===== src/rtl/seeg_axil_ctrl_regs.sv =====
// AXI4-Lite register file for the sEEG host control bus: configuration words,
// a read-only live status word at index 1 and rising-edge command pulses from word 0.
module seeg_axil_ctrl_regs #(
    parameter int unsigned ADDR_W   = 7,
    parameter int unsigned NUM_REGS = 32,
    parameter int unsigned CMD_W    = 9
) (
    input  logic                     S_AXI_ACLK,
    input  logic                     S_AXI_ARESET,
    input  logic [ADDR_W-1:0]        S_AXI_AWADDR,
    input  logic [2:0]               S_AXI_AWPROT,
    input  logic                     S_AXI_AWVALID,
    output logic                     S_AXI_AWREADY,
    input  logic [31:0]              S_AXI_WDATA,
    input  logic [3:0]               S_AXI_WSTRB,
    input  logic                     S_AXI_WVALID,
    output logic                     S_AXI_WREADY,
    output logic [1:0]               S_AXI_BRESP,
    output logic                     S_AXI_BVALID,
    input  logic                     S_AXI_BREADY,
    input  logic [ADDR_W-1:0]        S_AXI_ARADDR,
    input  logic [2:0]               S_AXI_ARPROT,
    input  logic                     S_AXI_ARVALID,
    output logic                     S_AXI_ARREADY,
    output logic [31:0]              S_AXI_RDATA,
    output logic [1:0]               S_AXI_RRESP,
    output logic                     S_AXI_RVALID,
    input  logic                     S_AXI_RREADY,
    output logic [CMD_W-1:0]         cmd_pulse,
    input  logic [31:0]              status_in,
    output logic [NUM_REGS*32-1:0]   cfg_regs
);

    localparam int unsigned IDX_W      = $clog2(NUM_REGS);
    localparam int unsigned BYTE_LIMIT = NUM_REGS * 4;
    localparam logic [1:0]  RESP_OKAY   = 2'b00;
    localparam logic [1:0]  RESP_SLVERR = 2'b10;

    logic [NUM_REGS-1:0][31:0] regs_q, regs_d;
    logic                      aw_held_q, aw_held_d;
    logic                      w_held_q, w_held_d;
    logic [ADDR_W-1:0]         awaddr_q, awaddr_d;
    logic [31:0]               wdata_q, wdata_d;
    logic [3:0]                wstrb_q, wstrb_d;
    logic                      awready_q, awready_d;
    logic                      wready_q, wready_d;
    logic                      bvalid_q, bvalid_d;
    logic [1:0]                bresp_q, bresp_d;
    logic                      arready_q, arready_d;
    logic                      rvalid_q, rvalid_d;
    logic [31:0]               rdata_q, rdata_d;
    logic [1:0]                rresp_q, rresp_d;
    logic [CMD_W-1:0]          cmd_pulse_q, cmd_pulse_d;

    logic [IDX_W-1:0]          w_idx_c, r_idx_c;
    logic                      w_oor_c, r_oor_c;
    logic [31:0]               wr_word_c;
    logic                      unused_c;

    assign w_idx_c  = awaddr_q[IDX_W+1:2];
    assign r_idx_c  = S_AXI_ARADDR[IDX_W+1:2];
    assign w_oor_c  = 32'(awaddr_q) >= BYTE_LIMIT;
    assign r_oor_c  = 32'(S_AXI_ARADDR) >= BYTE_LIMIT;
    assign unused_c = ^{S_AXI_AWPROT, S_AXI_ARPROT, awaddr_q[1:0], S_AXI_ARADDR[1:0]};

    // Byte-lane merge of held write data onto the current word
    always_comb begin
        wr_word_c = regs_q[w_idx_c];
        for (int b = 0; b < 4; b++) begin
            if (wstrb_q[b]) wr_word_c[8*b +: 8] = wdata_q[8*b +: 8];
        end
    end

    always_comb begin
        regs_d      = regs_q;
        aw_held_d   = aw_held_q;
        w_held_d    = w_held_q;
        awaddr_d    = awaddr_q;
        wdata_d     = wdata_q;
        wstrb_d     = wstrb_q;
        bvalid_d    = bvalid_q;
        bresp_d     = bresp_q;
        rvalid_d    = rvalid_q;
        rdata_d     = rdata_q;
        rresp_d     = rresp_q;
        cmd_pulse_d = '0;

        if (S_AXI_AWVALID && awready_q) begin
            aw_held_d = 1'b1;
            awaddr_d  = S_AXI_AWADDR;
        end
        if (S_AXI_WVALID && wready_q) begin
            w_held_d = 1'b1;
            wdata_d  = S_AXI_WDATA;
            wstrb_d  = S_AXI_WSTRB;
        end

        // Commit cycle: both halves held and no response outstanding
        if (aw_held_q && w_held_q && !bvalid_q) begin
            bvalid_d = 1'b1;
            if (w_oor_c) begin
                bresp_d = RESP_SLVERR;
            end else begin
                bresp_d = RESP_OKAY;
                if (w_idx_c != IDX_W'(1)) regs_d[w_idx_c] = wr_word_c;
                if (w_idx_c == IDX_W'(0))
                    cmd_pulse_d = wr_word_c[CMD_W-1:0] & ~regs_q[0][CMD_W-1:0];
            end
        end
        if (bvalid_q && S_AXI_BREADY) begin
            bvalid_d  = 1'b0;
            aw_held_d = 1'b0;
            w_held_d  = 1'b0;
        end
        awready_d = !aw_held_d && !bvalid_d;
        wready_d  = !w_held_d && !bvalid_d;

        // Reads see pre-update register contents
        if (S_AXI_ARVALID && arready_q) begin
            rvalid_d = 1'b1;
            if (r_oor_c) begin
                rdata_d = '0;
                rresp_d = RESP_SLVERR;
            end else begin
                rdata_d = (r_idx_c == IDX_W'(1)) ? status_in : regs_q[r_idx_c];
                rresp_d = RESP_OKAY;
            end
        end
        if (rvalid_q && S_AXI_RREADY) rvalid_d = 1'b0;
        arready_d = !rvalid_d;
    end

    always_ff @(posedge S_AXI_ACLK) begin
        if (S_AXI_ARESET) begin
            regs_q      <= '0;
            aw_held_q   <= 1'b0;
            w_held_q    <= 1'b0;
            awaddr_q    <= '0;
            wdata_q     <= '0;
            wstrb_q     <= '0;
            awready_q   <= 1'b0;
            wready_q    <= 1'b0;
            bvalid_q    <= 1'b0;
            bresp_q     <= RESP_OKAY;
            arready_q   <= 1'b0;
            rvalid_q    <= 1'b0;
            rdata_q     <= '0;
            rresp_q     <= RESP_OKAY;
            cmd_pulse_q <= '0;
        end else begin
            regs_q      <= regs_d;
            aw_held_q   <= aw_held_d;
            w_held_q    <= w_held_d;
            awaddr_q    <= awaddr_d;
            wdata_q     <= wdata_d;
            wstrb_q     <= wstrb_d;
            awready_q   <= awready_d;
            wready_q    <= wready_d;
            bvalid_q    <= bvalid_d;
            bresp_q     <= bresp_d;
            arready_q   <= arready_d;
            rvalid_q    <= rvalid_d;
            rdata_q     <= rdata_d;
            rresp_q     <= rresp_d;
            cmd_pulse_q <= cmd_pulse_d;
        end
    end

    assign S_AXI_AWREADY = awready_q;
    assign S_AXI_WREADY  = wready_q;
    assign S_AXI_BVALID  = bvalid_q;
    assign S_AXI_BRESP   = bresp_q;
    assign S_AXI_ARREADY = arready_q;
    assign S_AXI_RVALID  = rvalid_q;
    assign S_AXI_RDATA   = rdata_q;
    assign S_AXI_RRESP   = rresp_q;
    assign cmd_pulse     = cmd_pulse_q;
    assign cfg_regs      = regs_q;

endmodule


===== config.mk =====
export PLATFORM = asap7
export DESIGN_NAME = seeg_axil_ctrl_regs
export DESIGN_NICKNAME = d
export VERILOG_FILES = /design/src/rtl/seeg_axil_ctrl_regs.sv
export SDC_FILE = /design/constraint.sdc
export NUM_CORES = 2
export LEC_CHECK = 0
export BUFFER_PORTS_ARGS = -buffer_cell BUFx2_ASAP7_75t_R
export CAP_MARGIN = 40
export CORE_ASPECT_RATIO = 2
export CORE_MARGIN = 1.2
export CORE_UTILIZATION = 59
export CORNER = BC
export CTS_CLUSTER_SIZE = 8
export DETAILED_ROUTE_END_ITERATION = 12
export GPL_TIMING_DRIVEN = 0
export PLACE_DENSITY = 0.82
export SLEW_MARGIN = 5
export SYNTH_ARGS = -nofsm -noshare
export SYNTH_HDL_FRONTEND = slang
export SYNTH_SLANG_ARGS = --single-unit

===== constraint.sdc =====
# times in ps, capacitances in fF
create_clock -name S_AXI_ACLK -period 310 [get_ports S_AXI_ACLK]
set_input_delay 46.5 -clock S_AXI_ACLK [delete_from_list [all_inputs] [get_ports S_AXI_ACLK]]
set_output_delay 46.5 -clock S_AXI_ACLK [all_outputs]
set_load 2 [all_outputs]

After elaboration in Yosys (flattened, before gate mapping)
Index checks and enable logic that the tools add are counted.
{"block": "classes", "order_cmp": 3, "eq_ne": 2, "mux": 20, "bitwise": 4, "reduce_logical": 18}
{"cell": "$bwmux W1024", "count": 1}
{"cell": "$bmux W32 S5", "count": 2}
{"cell": "$demux W32 S5", "count": 1}
{"cell": "$mux W32", "count": 4}
{"cell": "$mux W8", "count": 4}
{"cell": "$lt A5 B6 Y1 const B", "count": 2}
{"cell": "$logic_and A1 B1 Y1", "count": 10}
{"cell": "$and A9 B9 Y9", "count": 1}
{"cell": "$not A9 Y9", "count": 1}
{"cell": "$mux W1", "count": 8}
{"cell": "$eq A5 B1 Y1 const B", "count": 1}
{"cell": "$ge A5 B1 Y1 const B", "count": 1}
{"cell": "$logic_not A1 Y1", "count": 5}
{"cell": "$logic_not A5 Y1", "count": 1}
{"cell": "$ne A5 B1 Y1 const B", "count": 1}
{"cell": "$reduce_or A3 Y1", "count": 1}
{"cell": "$not A1 Y1", "count": 2}
{"cell": "$reduce_and A2 Y1", "count": 1}
{"block": "word_totals", "ff_bits": 1115, "in_bits": 95}

Depth between registers and ports, before layout
{"block": "depth", "depth_word": 6, "depth_mapped": 12, "ltp_nobuf": 7}

Worst setup path after synthesis
OpenSTA, ideal clock, no wires.
{"block": "synth_path", "path_kind": "in2reg", "startpoint": "input S_AXI_ARADDR[2]", "endpoint": "register rdata_q[30] (netlist: S_AXI_RDATA[30])", "setup_ps": 10.1, "arrival_ps": 262.0, "path_slack_ps": 37.9, "cell_stages": 9, "path_buffers": 4, "path_cell_list": "BUFx2 -> BUFx3 -> BUFx2 -> BUFx2 -> OA211x2 -> OR3x1 -> OA211x2 -> OR4x1 -> OA211x2"}
{"block": "synth_via", "elab_chain_len": 3}
{"element": "start: declaration", "line": "21", "text": "input logic [ADDR_W-1:0] S_AXI_ARADDR,"}
{"element": "$bmux W32 S5", "line": "125", "text": "rdata_d = (r_idx_c == IDX_W'(1)) ? status_in : regs_q[r_idx_c];"}
{"element": "$mux W32 (not written as such)", "line": "125"}
{"element": "$mux W32 *", "line": "125"}
{"element": "end signal: assignment", "line": "163", "text": "rdata_q <= rdata_d;"}
{"element": "end: declaration", "line": "51", "text": "logic [31:0] rdata_q, rdata_d;"}
Every way passes the cells marked *; elsewhere a longest branch is shown, timed or not. The select of a mux whose other input is x is not followed.
A chain may end at the register's enable or synchronous reset.

Final worst setup path
{"block": "layout_path", "startpoint": "register awaddr_q[5]", "endpoint": "register regs_q, in the netlist cfg_regs[511]"}
{"block": "layout_via", "elab_chain_len": 5}
{"element": "start: declaration", "line": "42", "text": "logic [ADDR_W-1:0] awaddr_q, awaddr_d;"}
{"element": "start signal: assignment", "line": "154", "text": "awaddr_q <= awaddr_d;"}
{"element": "$lt A5 B6 Y1 (not written as such) or $ge A5 B1 Y1 (tied branches)", "line": "105", "text": "if (w_idx_c != IDX_W'(1)) regs_d[w_idx_c] = wr_word_c;"}
{"element": "$logic_and A1 B1 Y1 (not written as such)", "line": "105"}
{"element": "$mux W32 (not written as such)", "line": "105"}
{"element": "$demux W32 S5", "line": "105"}
{"element": "$bwmux W1024", "line": "105"}
{"element": "end signal: assignment", "line": "151", "text": "regs_q <= regs_d;"}
{"element": "end: declaration", "line": "39", "text": "logic [NUM_REGS-1:0][31:0] regs_q, regs_d;"}
Several ways; a longest one is shown, not always the timed one. The select of a mux whose other input is x is not followed.

==> results.sh <==
export IMPL_synth_main_ff_cell="DFFHQNx1"
export IMPL_slew_violations=0
export IMPL_yosysUniqueCellTypes=37
export IMPL_initial_utilization_pct=59.3
export IMPL_drtIter0Drc=4106
export IMPL_m2_length_um=10700
export IMPL_pre_cts_slack_ps=-52.8
export IMPL_postPlaceCellArea_um2=1080
export IMPL_violations="setup timing"
export IMPL_hold_end="S_AXI_RDATA[2]"
export IMPL_grt_overflow=0
export IMPL_ys_ff_latch=1081
export IMPL_syn_avg_cell_area_um2=0.111
export IMPL_fin_util_pct=71.6
export IMPL_fin_cells=11026
export IMPL_dp_cells=10523
export IMPL_dieArea_um2=1880
export IMPL_vias=110895
export IMPL_clk_pin_slew_ps=9
export IMPL_dr_pass1_iters=5
export IMPL_rsz0062_at_grt="true"
export IMPL_ir_worst_vdd_mv=7.71
export IMPL_m4_length_um=12800
export IMPL_ys_warn_count=1
export IMPL_place_gp_congestion=0.870
export IMPL_synthAdderAreaFrac_pct=0
export IMPL_postSynthCellCount=8836
export IMPL_drc_errors=0
export IMPL_hold_class="in -> reg"
export IMPL_cp_max_fo=10
export IMPL_r2r_start="awaddr_q[5]"
export IMPL_cts_tree="done"
export IMPL_slew_headroom_pct=68.1
export IMPL_power_density_nw_per_um2=14900
export IMPL_r2r_end="cfg_regs[511]"
export IMPL_status="finished with violations"
export IMPL_die_h_um=60.1
export IMPL_synth_comb_area_leader="simple AND/OR/NAND/NOR gates"
export IMPL_cpMostUsedCell="BUFx2"
export IMPL_avgViaCountPerCell=10.1
export IMPL_cts_root_to_sink_buffers=4
export IMPL_critPathSlowestCell="DFFHQNx2"
export IMPL_cap_viol_max_count=0
export IMPL_cp_cell_sequence="BUFx3, BUFx2, OR3x1, OR3x1, BUFx2, BUFx2, NAND2x1, OA21x2, NOR2x1"
export IMPL_design_area_um2=1180
export IMPL_area_growth_pct=20.7
export IMPL_synthArstFlopShare_pct=0
export IMPL_die_w_um=31.2
export IMPL_port_buffer_count=1119
export IMPL_antenna_cells=0
export IMPL_grt_pass1_wl_um=72500
export IMPL_crit_buf_inv=4
export IMPL_cp_data_arrival_time_ps=429
export IMPL_worst_slew_pin_slew_ps=102
export IMPL_yosysSeqAreaShare_pct=32.1
export IMPL_grt_use_total_pct=34.9
export IMPL_critPathMaxStageDelay_ps=52
export IMPL_required_ps=402
export IMPL_hold_viol=0
export IMPL_insertion_delay_ps=111
export IMPL_postRouteAntennaNets=0
export IMPL_io_pins=1169
export IMPL_placementRows=213
export IMPL_htreeDepth=4
export IMPL_place_detailed_hpwl_um=46000
export IMPL_fin_skew_ps=19.1
export IMPL_wl_per_cell_um=5.26
export IMPL_yosys_area_share_simple_pct=28.5
export IMPL_final_layout_size_suffix_gt1_share_pct=48.2
export IMPL_postRouteWirelength_um=58000
export IMPL_cts_root_buffer="BUFx16f"
export IMPL_numCtsBuffers=161
export IMPL_whs_ps=18.2
export IMPL_r2r_slack_ps=-27
export IMPL_cp_start_kind="flip-flop"
export IMPL_nNetsFinal=10581
export IMPL_worstSetupEndpointType="flip-flop"
export IMPL_synth_compound_area_share_pct=27.4
export IMPL_synthXorXnorAreaFrac_pct=0
export IMPL_rr_worst_depth=9
export IMPL_hold_start="status_in[2]"
export IMPL_grt_pass1_vias=90736
export IMPL_cpLargestDelayFamily="buffers and inverters"
export IMPL_leakagePower_nw=909
export IMPL_wl_m3_um=22100
export IMPL_finalCriticalPeriod_ps=337
export IMPL_fmax_mhz=2970
export IMPL_clock_sinks=1081
export IMPL_hold_path_cell_count=7
export IMPL_setup_slack_ps=-27.0
export IMPL_setup_viol=940
export IMPL_crit_type="reg -> reg"
export IMPL_finalPower_mw=17.7
export IMPL_fin_setup_tns_ps=-11666
export IMPL_grt_max_degree=14
export IMPL_core_area_um2=1660
export IMPL_synth_area_um2=981
export IMPL_finalCritPeriodShare_pct=109
[sequential cells by signal, indices dropped and copies added (netlist names), 4 cells and up]
register and cells:
cmd_pulse 9, wstrb_q 4, cfg_regs 992, wdata_q 32, S_AXI_RDATA 32, awaddr_q 5
[logic make-up (layout without fill, tap and decap cells)]
kind of cell,count (synthesis),after routing
AO/OA/AOI/OAI,2533,2533
buffers and inverters,2045,3664
flip-flops,1081,1081
other,1,36
AND/OR/NAND/NOR,3176,3179
[cells in the mapped netlist, types with 7 or more instances]
library cell	number	area [µm²]
AND3x1	207	18.1
BUFx2	803	58.5
OR2x2	21	1.84
OR3x1	519	45.4
AND4x1	18	1.84
INVx1	1172	51.3
DFFHQNx1	1081	315
AO221x1	27	3.94
BUFx6f	20	2.92
AO21x1	1000	87.5
NAND2x1	880	77.0
AOI21x1	9	1.05
OAI22x1	10	1.46
OA31x2	29	6.34
AOI211x1	7	1.22
OR5x1	14	1.63
OAI21x1	180	21.0
NOR2x1	106	9.27
OA211x2	865	101
AOI22x1	9	1.31
AO222x2	14	2.45
AO22x1	16	2.10
AND2x2	1373	120
AO32x1	127	14.8
OA21x2	233	23.8
OR4x1	31	3.16
BUFx3	41	3.59
[cell usage in the layout, fill, tap and decap left out, drive strengths merged, types with 2 or more instances in the layout]
cell | netlist | routed
NOR3 | 2 | 2
AOI211 | 7 | 7
AO32 | 127 | 127
INV | 1173 | 1177
AOI21 | 9 | 9
BUF | 872 | 2486
OAI22 | 10 | 10
OA21 | 233 | 233
AND4 | 18 | 18
DFFHQN | 1081 | 1081
OR4 | 32 | 32
NOR2 | 106 | 106
OR5 | 14 | 14
OA33 | 2 | 2
OR3 | 519 | 519
AO221 | 27 | 27
AO222 | 14 | 14
AOI221 | 5 | 5
OAI21 | 180 | 180
AND3 | 207 | 207
AOI22 | 9 | 9
OA211 | 865 | 865
TIELO | 1 | 36
AO21 | 1000 | 1000
OA31 | 29 | 29
AO22 | 16 | 16
OR2 | 21 | 21
AND2 | 1373 | 1373
NAND2 | 883 | 886
[timing repair]
item                                    in CTS  in global routing
hold endpoints to repair                   113                  0
resized for setup                          335                 45
endpoints found under the setup margin     999                889
gates cloned                                 7                  0
pin swaps                                   33                  5
hold buffers                               315                  0
setup buffers                               10                  1
[worst reg2reg max path, stage by stage, from the launching register on]
cell and delay, ps:
DFFHQNx2 52, BUFx3 32, BUFx2 43, OR3x1 49, OR3x1 28, BUFx2 30, BUFx2 39, NAND2x1 22
OA21x2 19, NOR2x1 9
[area by class of cell]
| cell class | instances | area [µm²] |
|---|---|---|
| well taps | 533 | 15.5 |
| flip-flops and latches | 1081 | 315 |
| inverters | 1173 | 51.4 |
| repair buffers | 1449 | 106 |
| tie cells | 36 | 1.57 |
| clock buffers | 165 | 69.8 |
| multi-input cells | 5712 | 550 |
| fillers | 8552 | 470 |
| plain buffers | 872 | 74.5 |
| clock inverters | 5 | 0.919 |
[power breakdown]
part	internal [mW]	switching (mW)	total [mW]
clock network	6.82	2.68	9.50
registers	5.34	0.0263	5.37
logic	0.990	1.80	2.79
total	13.2	4.50	17.7
[worst max path at each step]
stage	start	endpoint	slack, ps	cells after the start
after floorplan	S_AXI_ARADDR[2]	S_AXI_RDATA[30]	38	9
after global placement	awaddr_q[3]	cfg_regs[292]	-52	9
after detailed placement	awaddr_q[3]	cfg_regs[296]	-53	9
after CTS	awaddr_q[3]	cfg_regs[9]	-11	11
after global routing	awaddr_q[3]	cfg_regs[449]	-18	10
final	awaddr_q[5]	cfg_regs[511]	-27	9
[per-layer routing]
metal  part of all wire (%)  track usage, %  vias up
M7                      2.4            6.26        -
M6                      2.2            1.96      323
M5                       17            33.8     1269
M4                       22            24.2     6778
M3                       38            59.4    17633
M2                       19            53.7    52451
M1                        -               -    32441
Note: power is estimated with default switching activity, not from simulation.
